==> src/rtl/product_accumulator.sv <==
// Group-wise accumulator for the multiplier product stream: sums products until
// in_last or MAX_TERMS, then presents sum, term count and sticky overflow.
module product_accumulator #(
  parameter int PROD_W    = 16,
  parameter int ACC_W     = 24,
  parameter int MAX_TERMS = 256,
  parameter bit SATURATE  = 1'b0,
  parameter int CNT_W     = $clog2(MAX_TERMS + 1)
) (
  input  logic              clk,
  input  logic              rst,
  input  logic              in_valid,
  output logic              in_ready,
  input  logic [PROD_W-1:0] in_product,
  input  logic              in_last,
  output logic              out_valid,
  input  logic              out_ready,
  output logic [ACC_W-1:0]  out_sum,
  output logic [CNT_W-1:0]  out_count,
  output logic              out_overflow
);

  localparam logic [0:0] ST_ACCUM = 1'b0;
  localparam logic [0:0] ST_DONE  = 1'b1;

  logic [0:0]       state;
  logic [ACC_W-1:0] acc;
  logic [CNT_W-1:0] count;
  logic             ovf_sticky;

  logic [ACC_W:0]   sum_ext;
  logic             ovf_now;
  logic [ACC_W-1:0] acc_next;
  logic [CNT_W-1:0] count_next;
  logic             accept;
  logic             close;

  assign in_ready  = (state == ST_ACCUM) && !rst;
  assign out_valid = (state == ST_DONE) && !rst;
  assign accept    = in_valid && in_ready;

  // The extra carry bit of sum_ext is the overflow indication for this term.
  always_comb begin
    sum_ext    = {1'b0, acc} + {{(ACC_W + 1 - PROD_W){1'b0}}, in_product};
    ovf_now    = sum_ext[ACC_W];
    acc_next   = sum_ext[ACC_W-1:0];
    if (ovf_now && SATURATE)
      acc_next = '1;
    count_next = count + CNT_W'(1);
    close      = in_last || (count_next == CNT_W'(MAX_TERMS));
  end

  // Accumulator state is cleared when the result is handed off, not at close.
  always_ff @(posedge clk) begin
    if (rst) begin
      state        <= ST_ACCUM;
      acc          <= '0;
      count        <= '0;
      ovf_sticky   <= 1'b0;
      out_sum      <= '0;
      out_count    <= '0;
      out_overflow <= 1'b0;
    end else if (state == ST_ACCUM) begin
      if (accept) begin
        if (close) begin
          state        <= ST_DONE;
          out_sum      <= acc_next;
          out_count    <= count_next;
          out_overflow <= ovf_sticky | ovf_now;
        end else begin
          acc        <= acc_next;
          count      <= count_next;
          ovf_sticky <= ovf_sticky | ovf_now;
        end
      end
    end else begin
      if (out_ready) begin
        state      <= ST_ACCUM;
        acc        <= '0;
        count      <= '0;
        ovf_sticky <= 1'b0;
      end
    end
  end

endmodule

==> config.mk <==
export PLATFORM = asap7
export DESIGN_NAME = product_accumulator
export DESIGN_NICKNAME = d
export VERILOG_FILES = /design/src/rtl/product_accumulator.sv
export SDC_FILE = /design/constraint.sdc
export NUM_CORES = 1
export LEC_CHECK = 0
export ABC_CLOCK_PERIOD_IN_PS = 570
export BUFFER_PORTS_ARGS = -buffer_cell BUFx2_ASAP7_75t_R
export CAP_MARGIN = 20
export CORE_MARGIN = 1
export CORE_UTILIZATION = 54
export CORNER = WC
export DETAILED_ROUTE_END_ITERATION = 8
export PLACE_DENSITY = 0.79
export SLEW_MARGIN = 20
export SYNTH_ARGS = -nofsm -noshare
export SYNTH_HDL_FRONTEND = slang
export SYNTH_SLANG_ARGS = --single-unit
==> constraint.sdc <==
# times in ps, capacitances in fF
create_clock -name clk -period 570 [get_ports clk]
set_clock_uncertainty 20 [all_clocks]
set_input_delay 57 -clock clk [delete_from_list [all_inputs] [get_ports clk]]
set_output_delay 57 -clock clk [all_outputs]
set_load 10 [all_outputs]
==> summary.txt, run 1 <==
Outcome
  • Status: complete, no violations

Detailed routing
  • Number of routed nets with antenna violations: 0
  • Drt pass-1 iters: 4
  • Initial DRC Count: 107
  • Via count: about 5,300
  • DRC viols: 0
  • Vias/cell: 7.31
  • Final WL: roughly 1.4 mm
  • WL/cell: about 1.9 um

Synthesis
  • Post-synth cell types: 43
  • Ys async rst share: 0
  • Synthesized area: slightly above 70 um^2
  • Net count after synthesis: roughly 620
  • Syn avg cell area: roughly 0.12 um^2
  • Top cells by area, synth: DFFHQNx1 (28%), XNOR2x2 (6.3%), INVx1 (4.9%)
  • Yosys Warn Count: 1
  • Most used DFF post-synth: DFFHQNx1
  • Mapped Cells: 601
  • Synth top area share: 0.281
  • Yosys reg bits: 69
  • Seq/Total Area, Yosys: 0.281
  • Dominant cell type by area after synthesis: DFFHQNx1

Layout
  • Synthesis-to-layout area growth: 7.94%
  • Ratio of cells with drive above 1 in the final layout: 0.379
  • # nets final: approximately 660
  • Antenna cells: 0
  • Number of fill cells in the layout: around 730
  • Core Util, Final: 0.596

Placed design
  • Buffers on Ports: 56
  • Dpl ws: roughly 13 ps
  • Detailed placer's ending HPWL: between 1 and 1.5 mm
  • Routability cong.: 0.554

Floorplan
  • Die extent in x: approximately 14 um
  • I/O pin cnt: between 50 and 60
  • Core Footprint: approximately 130 um^2
  • Die boundary height: 13.5 um
  • FP Rows: 42
  • Die Area: 183 um^2
  • Initial Utilization: 0.552

GRT
  • Total track usage: 0.0975
  • Largest net degree at the start of global routing: 46
  • Vias in the first global route: ~5,100
  • Grt total ovfl: 0
  • First-pass GRT wire length: 2.31 mm

Clock tree
  • Clock root cell: BUFx4
  • H-tree levels: 3
  • Clock sink count: 69
  • Skew-Pair Late Insertion Delay: a little over 90 ps
  • Worst-path clk slew: ~34 ps
  • CTS Buf Count: 9
  • CTS Buffer Depth: 2
  • CTS tree: done
  • Post-CTS setup buffers: 0

Critical path
  • Startpoint types: flip-flop
  • Internal reg-to-reg setup slack: around 24 ps
  • Setup CP Type: flip-flop to flip-flop
  • Most common cell on crit path: BUFx4f
  • Arrival time worst endpoint: 594 ps
  • Critical-path maximum fanout: 7
  • Required time of the critical path: about 600 ps
  • Crit-path cells: OR4x1 -> NOR2x2 -> BUFx2 -> AO21x2 -> NAND2x1 -> BUFx4f -> BUFx4f -> OA211x2 -> AOI211x1
  • Setup crit end kind: flip-flop
  • Slowest-stage cell, CP: DFFHQNx1
  • Crit-path max cell delay: 102 ps
  • Top cell family by delay on the critical path: simple AND/OR/NAND/NOR gates
  • Bufs and invs on worst path: 3

STA
  • FMAX: ~1.8 GHz
  • Slew margin rel.: 0.318
  • Post-layout min period: about 550 ps
  • Setup Viol. Count Final: 0
  • Worst hold slack: 6.54 ps
  • RSZ-0062 raised after global routing: no
  • Fin. Hold Viols: 0
  • Setup_tns: 0 ps
  • Pins Over Slew Limit: 0
  • Final period utilization: 0.959
  • Worst Tran Pin Value: 218 ps
  • Final WS setup: approximately 24 ps

Power and ir drop
  • Leakage power: between 1000 and 1500 nW
  • Total power: about 0.00027 W
  • VDD IR max: 1.32 mV
  • Power density over cell area: between 3000 and 4000 mW/mm^2

Run
  • Maxcap violations: 0

Min path
  • Hold crit path type: primary input to flip-flop
[cell usage after synthesis, types with 2 or more instances]
cell / number
AND2x2: 36
AND2x4: 2
AND3x1: 23
AND4x1: 6
AND5x1: 4
AO21x1: 37
AO221x1: 6
AO22x1: 10
AO32x1: 18
AOI211x1: 3
AOI21x1: 8
AOI221x1: 3
BUFx2: 39
BUFx3: 7
BUFx6f: 9
DFFHQNx1: 69
INVx1: 81
NAND2x1: 33
NAND3x1: 4
NOR2x1: 25
NOR3x1: 4
OA211x2: 27
OA21x2: 20
OA22x2: 2
OAI21x1: 15
OAI22x1: 4
OR2x2: 13
OR3x1: 33
OR4x1: 12
OR5x1: 2
XNOR2x1: 2
XNOR2x2: 28
XOR2x2: 6
[power breakdown]
| part | switching [W] | total, W | leakage [nW] | internal, W |
|---|---|---|---|---|
| logic | 0.0000382 | 0.0000662 | 803 | 0.0000273 |
| registers | 0.00000271 | 0.000121 | 178 | 0.000118 |
| clock network | 0.0000407 | 0.0000809 | 29.8 | 0.0000402 |
| total | 0.0000816 | 0.000268 | 1010 | 0.000186 |
[sequential cells by signal, indices dropped and copies added (netlist names)]
name          cells
out_overflow      1
state             1
count             9
out_count         9
out_sum          24
ovf_sticky        1
acc              24
[what timing repair did]
item / in CTS / in global routing
hold buffers: 3 / 0
resized for setup: 0 / 4
hold endpoints to repair: 2 / 0
endpoints found under the setup margin: 0 / 3
[tightest hold or removal path, stage by stage]
cell	delay, ps
BUFx2	19
BUFx2	26
INVx1	11
AO21x1	29
[layout make-up]
cell class | instances | area [um^2] | area share
inverter | 82 | 3.62 | 0.0468
sequential | 69 | 20.1 | 0.260
clock inverter | 3 | 0.219 | 0.00283
tap | 84 | 2.45 | 0.0317
clock buffer | 11 | 1.47 | 0.0190
multi-input combinational | 394 | 43.1 | 0.557
timing repair buffer | 84 | 6.37 | 0.0824
[kinds of logic (layout without fill, tap and decap cells)]
kind of cell / after synthesis / in the layout / share of synthesized area
and+or+nand+nor: 199 / 199 / 0.260
AOI/OAI and AO/OA: 157 / 157 / 0.255
buffers and inverters: 138 / 180 / 0.118
DFF: 69 / 69 / 0.281
xor gates and xnor gates: 36 / 36 / 0.0810
adders and majority gates: 2 / 2 / 0.00468
[per-layer routing]
layer	wire, um	GRT usage
M4	114	0.0225
M6	0	0
M2	537	0.214
M5	45	0.0321
M7	0	0
M3	719	0.205
[cells in the final DEF, fill, tap and decap left out, types with 4 or more instances in the layout]
cell type / n
OR4x1: 12
XOR2x2: 6
AO21x1: 34
AOI21x1: 8
AND4x1: 6
AO32x1: 18
NAND3x1: 4
OA211x2: 27
OR3x1: 33
AND2x2: 36
BUFx4: 9
OR2x2: 13
AND5x1: 4
OAI21x1: 15
AO221x1: 6
DFFHQNx1: 69
INVx1: 80
NAND2x1: 33
OAI22x1: 4
BUFx2: 79
OA21x2: 20
XNOR2x2: 28
NOR3x1: 4
NOR2x1: 25
AO22x1: 10
AND3x1: 23
[worst paths after layout]
kind                                                start                        end  depth (start not counted)
worst min register to register  out_overflow$_SDFFE_PP0P_  out_overflow$_SDFFE_PP0P_                          1
worst max register to register      count[2]$_SDFFE_PP0P_        acc[5]$_SDFFE_PP0P_                          9
worst min-delay path                            out_ready           state$_SDFF_PP0_                          4
worst max-delay path                count[2]$_SDFFE_PP0P_        acc[5]$_SDFFE_PP0P_                          9
[stage by stage]
step                instances  instance area [um^2]
floorplan                 601                  71.6
global placement          708                  75.1
detailed placement        708                  75.1
CTS                       725                  77.0
global route              727                  77.3
finish                    727                  77.3
No activity file was read; power rests on OpenSTA's default activity.
==> inputs of run 2 (changes only) <==
--- a/config.mk
+++ b/config.mk
@@ -5,14 +5,14 @@
 export SDC_FILE = /design/constraint.sdc
 export NUM_CORES = 1
 export LEC_CHECK = 0
-export ABC_CLOCK_PERIOD_IN_PS = 570
+export ABC_CLOCK_PERIOD_IN_PS = 520
 export BUFFER_PORTS_ARGS = -buffer_cell BUFx2_ASAP7_75t_R
 export CAP_MARGIN = 20
 export CORE_MARGIN = 1
-export CORE_UTILIZATION = 54
+export CORE_UTILIZATION = 60
 export CORNER = WC
 export DETAILED_ROUTE_END_ITERATION = 8
-export PLACE_DENSITY = 0.79
+export PLACE_DENSITY = 0.83
 export SLEW_MARGIN = 20
 export SYNTH_ARGS = -nofsm -noshare
 export SYNTH_HDL_FRONTEND = slang
==> constraint.sdc (replaced) <==
# times in ps, capacitances in fF
create_clock -name clk -period 520 [get_ports clk]
set_clock_uncertainty 20 [all_clocks]
set_input_delay 52 -clock clk [delete_from_list [all_inputs] [get_ports clk]]
set_output_delay 52 -clock clk [all_outputs]
set_load 10 [all_outputs]
==> run 2 against run 1 <==
Against the previous run: the flow now finishes with violations (setup timing); cell count increased by 2.5%; clock-buffer cell count up 2; non-clock buffer count rose by 20; setup slack got worse by 51 ps; critical path type unchanged.
==> summary.txt, run 2 (synthesis gave the netlist of run 1 again) <==
Outcome
  • Status: finished, violations left
  • Failing checks: setup timing

Critical path
  • Setup CP Type: flip-flop to flip-flop
  • Crit-path max cell delay: 88 ps
  • Top cell family by delay on the critical path: compound AO/OA/AOI/OAI gates
  • First element of the critical path: acc[0]$_SDFFE_PP0P_
  • Worst r2r src: acc[0]$_SDFFE_PP0P_
  • Bufs and invs on worst path: 3
  • Crit-path cells: INVx1 -> AND2x2 -> FAx1 -> INVx1 -> MAJx2 -> AO21x1 -> AO21x1 -> AOI221x1 -> BUFx6f -> OR4x1 -> AOI221x1
  • Required time of the critical path: 565 ps
  • Cells on worst reg2reg path: 11
  • Arrival time worst endpoint: 593 ps
  • Slowest-stage cell, CP: DFFHQNx1
  • Startpoint types: flip-flop
  • Critical-path maximum fanout: 6
  • Worst path depth: 11
  • Setup crit end kind: flip-flop

STA
  • Setup Viol. Count Final: 17
  • Worst Tran Pin Value: roughly 230 ps
  • RSZ-0062 raised after global routing: yes
  • Post-layout min period: ~550 ps
  • Final period utilization: 1.05
  • Worst hold slack: between 20 and 25 ps
  • Pins Over Slew Limit: 0
  • Final WS setup: -27.9 ps
  • Slew margin rel.: 0.292
  • FMAX: 1.83 GHz
  • Fin. Hold Viols: 0
  • Setup_tns: -194 ps

Layout
  • Top flop regs: acc x24, out_sum x24
  • Most frequent cells in the layout: BUFx2 (92), INVx1 (80), DFFHQNx1 (69)
  • Antenna cells: 0
  • Number of fill cells in the layout: between 600 and 700
  • Ratio of cells with drive above 1 in the final layout: 0.406
  • # nets final: slightly below 700
  • Commonest non-fill, non-tap cell in the layout: BUFx2
  • Synthesis-to-layout area growth: 10.9%
  • Design area: ~80 um^2

Floorplan
  • Core Footprint: around 120 um^2
  • Die extent in x: approximately 13 um
  • Die boundary height: ~13 um
  • FP Rows: 40
  • I/O pin cnt: 57
  • Die Area: about 170 um^2
  • Initial Utilization: 0.611

Power and ir drop
  • Clock share of power: 0.324
  • Share of power burned in registers: 0.430
  • Gate power share: 0.246
  • Switching share of power: 0.304
  • P_sw: ~0.000094 W
  • Leakage power: 1070 nW
  • VDD IR max: 3.12 mV
  • Power density over cell area: about 3900 mW/mm^2
  • Int Power: roughly 0.00021 W

Detailed routing
  • DRC viols: 0
  • Routed length on M4: 153 um
  • Via count: approximately 5,600
  • Initial DRC Count: 171
  • Final WL: 1.46 mm
  • WL M3: around 730 um
  • M2 WL: 533 um
  • Vias/cell: approximately 7.6
  • Drt pass-1 iters: 4
  • WL/cell: 1.96 um
  • Number of routed nets with antenna violations: 0

Clock tree
  • Clock sink count: around 70
  • H-tree levels: 3
  • Worst-path clk slew: 37 ps
  • CTS Buf Count: 9
  • Skew-Pair Late Insertion Delay: slightly above 90 ps
  • Clock root cell: BUFx4
  • CTS tree: done
  • CTS Buffer Depth: 2

GRT
  • Total track usage: 0.107
  • Vias in the first global route: between 5,000 and 6,000
  • Largest net degree at the start of global routing: between 40 and 50
  • GRT Max-Usage Layer: M2
  • GRT M2 Usage: 0.242
  • GR Util M4: 0.0262
  • GR Util M3: 0.226
  • First-pass GRT wire length: around 2.4 mm
  • Grt total ovfl: 0

Min path
  • HP Start: out_ready
  • Hold path depth: 5
  • Hold crit path type: primary input to flip-flop

Placed design
  • Routability cong.: 0.560
  • Detailed placer's ending HPWL: roughly 1.0 mm
  • Cell Area, Placed: around 76 um^2
  • Buffers on Ports: 56

Run
  • Maxcap violations: 0
## run 2: path summary, 6_finish.rpt
| check | endpoint | slack (ps) |
|---|---|---|
| min reg2reg | ovf_sticky$_SDFFE_PP0P_ | 75 |
| max reg2reg | out_overflow$_SDFFE_PP0P_ | -28 |
| max | out_overflow$_SDFFE_PP0P_ | -28 |
| min | state$_SDFF_PP0_ | 25 |
## run 2: worst min-delay path: stages
cell,delay (ps)
BUFx2,19
BUFx2,23
BUFx2,27
INVx1,11
AO21x1,30
## run 2: per-layer routing
| metal | up-vias | part of all wire |
|---|---|---|
| M7 | - | 0 |
| M6 | 0 | 0 |
| M5 | 0 | 0.025 |
| M4 | 42 | 0.10 |
| M3 | 398 | 0.50 |
| M2 | 3030 | 0.37 |
| M1 | 2163 | - |
## run 2: final cells by class
class | count | area [um^2] | share of cell area
Tap cell | 80 | 2.33 | 0.0294
Clock buffer | 13 | 1.75 | 0.0220
Clock inverter | 3 | 0.277 | 0.00349
Multi-Input combinational cell | 394 | 43.2 | 0.544
Sequential cell | 69 | 20.1 | 0.253
Inverter | 82 | 3.62 | 0.0455
Timing Repair Buffer | 104 | 8.15 | 0.103
## run 2: timing repair
action / 4_1_cts / 5_1_grt
gates resized for setup: 1 / 9
endpoints found under the setup margin: 6 / 28
setup buffers: 6 / 4
cloned: 1 / 0
pin swaps: 10 / 29
hold endpoints to repair: 1 / 1
hold buffers: 1 / 1
## run 2: per-stage QoR
stage,total power (W),cells,setup slack (ps),util
after floorplan,0.000200,601,-43.3,-
after global placement,0.000210,716,4.68,0.650
after detailed placement,0.000211,716,-8.31,0.650
after CTS,0.000308,740,-15.9,0.673
after global routing,0.000316,745,-43.0,0.677
final,0.000309,745,-27.9,0.677
## run 2: power by group through the flow
stage | sequential, W | clock (W) | combinational [W]
after CTS | 0.000133 | 0.000100 | 0.0000748
after detailed placement | 0.000138 | 0 | 0.0000733
after floorplan | 0.000138 | 0 | 0.0000627
after global routing | 0.000133 | 0.000104 | 0.0000788
after global placement | 0.000138 | 0 | 0.0000726
final | 0.000133 | 0.000100 | 0.0000760
==> inputs of run 3 (changes only) <==
--- a/config.mk
+++ b/config.mk
@@ -13,6 +13,7 @@
 export CORNER = WC
 export DETAILED_ROUTE_END_ITERATION = 8
 export PLACE_DENSITY = 0.83
+export SKIP_CTS_REPAIR_TIMING = 1
 export SLEW_MARGIN = 20
 export SYNTH_ARGS = -nofsm -noshare
 export SYNTH_HDL_FRONTEND = slang
==> run 3 against run 2 <==
Against the previous run: the flow still finishes with violations (setup timing); sequential power hardly changed; clock-buffer cell count stayed put; non-clock buffer count is 5 lower; hold slack better by 1.7 ps; routed wire length is 1.7% lower; critical path type unchanged; critical endpoint is now acc[16]$_SDFFE_PP0P_; largest power group unchanged.
==> summary.txt, run 3 (synthesis gave the netlist of run 1 again) <==
Outcome
  • Status: finished, violations left
  • Failing checks: setup timing

Critical path
  • Setup crit end kind: flip-flop
  • Bufs and invs on worst path: 4
  • Crit-path max cell delay: a little under 90 ps
  • Crit-path cells: INVx1 -> AND2x2 -> FAx1 -> INVx1 -> MAJx2 -> AO21x1 -> AO21x1 -> AOI221x1 -> BUFx6f -> BUFx2 -> OAI21x1 -> OA211x2
  • Critical-path maximum fanout: 10
  • Top cell family by delay on the critical path: compound AO/OA/AOI/OAI gates
  • Required time of the critical path: roughly 590 ps
  • Setup CP Type: flip-flop to flip-flop
  • Slowest-stage cell, CP: DFFHQNx1
  • Arrival time worst endpoint: ~610 ps
  • Startpoint types: flip-flop

Clock tree
  • CTS tree: done
  • Clock sink count: 69
  • Skew-Pair Late Insertion Delay: a little over 90 ps
  • CTS Buf Count: 9
  • CTS Buffer Depth: 2
  • H-tree levels: 3
  • Worst-path clk slew: roughly 38 ps
  • Clock root cell: BUFx4

Detailed routing
  • Final WL: between 1 and 1.5 mm
  • Drt pass-1 iters: 4
  • Number of routed nets with antenna violations: 0
  • Initial DRC Count: just under 200
  • Via count: approximately 5,500
  • DRC viols: 0
  • Routed length on M4: between 150 and 200 um
  • WL M3: 720 um
  • Vias/cell: between 7 and 8
  • M2 WL: a little over 500 um
  • WL/cell: approximately 1.9 um

STA
  • Final WS setup: -17.9 ps
  • Slew margin rel.: 0.304
  • RSZ-0062 raised after global routing: yes
  • Worst Tran Pin Value: ~220 ps
  • Pins Over Slew Limit: 0
  • Final period utilization: 1.03
  • FMAX: between 1.5 and 2 GHz
  • Setup Viol. Count Final: 11
  • Fin. Hold Viols: 0
  • Post-layout min period: around 540 ps

Layout
  • Core Util, Final: 0.673
  • Post-Layout Cell Count: 740
  • Ratio of cells with drive above 1 in the final layout: 0.398
  • Top flop regs: acc x24, out_sum x24
  • Synthesis-to-layout area growth: 10.1%
  • Number of fill cells in the layout: 617
  • Most frequent cells in the layout: BUFx2 (90), INVx1 (79), DFFHQNx1 (69)
  • Commonest non-fill, non-tap cell in the layout: BUFx2
  • # nets final: 677
  • Antenna cells: 0

Floorplan
  • FP Rows: 40
  • Die boundary height: about 13 um
  • I/O pin cnt: 57
  • Core Footprint: ~120 um^2
  • Initial Utilization: 0.611
  • Die extent in x: about 13 um
  • Die Area: 167 um^2

GRT
  • Total track usage: 0.105
  • Largest net degree at the start of global routing: 46
  • Grt total ovfl: 0
  • First-pass GRT wire length: around 2.3 mm
  • Vias in the first global route: approximately 5,100

Placed design
  • Dpl ws: -8.31 ps
  • Routability cong.: 0.560
  • Detailed placer's ending HPWL: 1.04 mm
  • Buffers on Ports: 56
  • Placed insts: just over 700

Min path
  • Hold crit path type: primary input to flip-flop

Run
  • Maxcap violations: 0

Power and ir drop
  • Leakage power: between 1000 and 1500 nW
  • Power density over cell area: 3910 mW/mm^2
  • VDD IR max: slightly above 3 mV
run 3: power breakdown:
| part | switching [W] | internal, W |
|---|---|---|
| sequential | 0.00000291 | 0.000130 |
| clock | 0.0000475 | 0.0000525 |
| combinational | 0.0000428 | 0.0000314 |
| total | 0.0000932 | 0.000214 |
run 3: routing by layer:
metal	up-vias	share of wire	GRT usage
M3	366	0.50	0.219
M1	2153	-	-
M4	47	0.11	0.0267
M6	0	0	0
M2	2936	0.36	0.239
M7	-	0	0
M5	0	0.026	0.0273
run 3: worst paths after layout:
check	start	endpoint	slack, ps	cells past startpoint
setup reg to reg	acc[0]$_SDFFE_PP0P_	acc[16]$_SDFFE_PP0P_	-18	12
hold / removal	out_ready	state$_SDFF_PP0_	26	5
setup / recovery	acc[0]$_SDFFE_PP0P_	acc[16]$_SDFFE_PP0P_	-18	12
hold reg to reg	ovf_sticky$_SDFFE_PP0P_	ovf_sticky$_SDFFE_PP0P_	75	2
run 3: tightest hold or removal path, stage by stage:
cell and delay, ps:
BUFx2 19, BUFx2 27, BUFx2 25, INVx1 9, AO21x1 29
run 3: final cells by class:
cell class              count  area, um^2  share of cell area
multi-input cells         394        43.1               0.547
flip-flops and latches     69        20.1               0.255
repair buffers             99        7.63              0.0967
inverters                  82        3.63              0.0460
well taps                  80        2.33              0.0296
clock buffers              13        1.75              0.0222
clock inverters             3       0.277             0.00351
run 3: metrics by stage:
stage / TNS, ps / area (um^2) / hold WS, ps / total power [W]
after detailed placement: -13.4 / 76.1 / 72.5 / 0.000211
after global placement: 0 / 76.1 / 72.1 / 0.000210
final: -103 / 78.9 / 26.3 / 0.000308
after floorplan: -294 / 71.7 / 50.7 / 0.000200
after global routing: -393 / 78.9 / 22.4 / 0.000315
after CTS: -57.2 / 78.2 / -23.0 / 0.000307
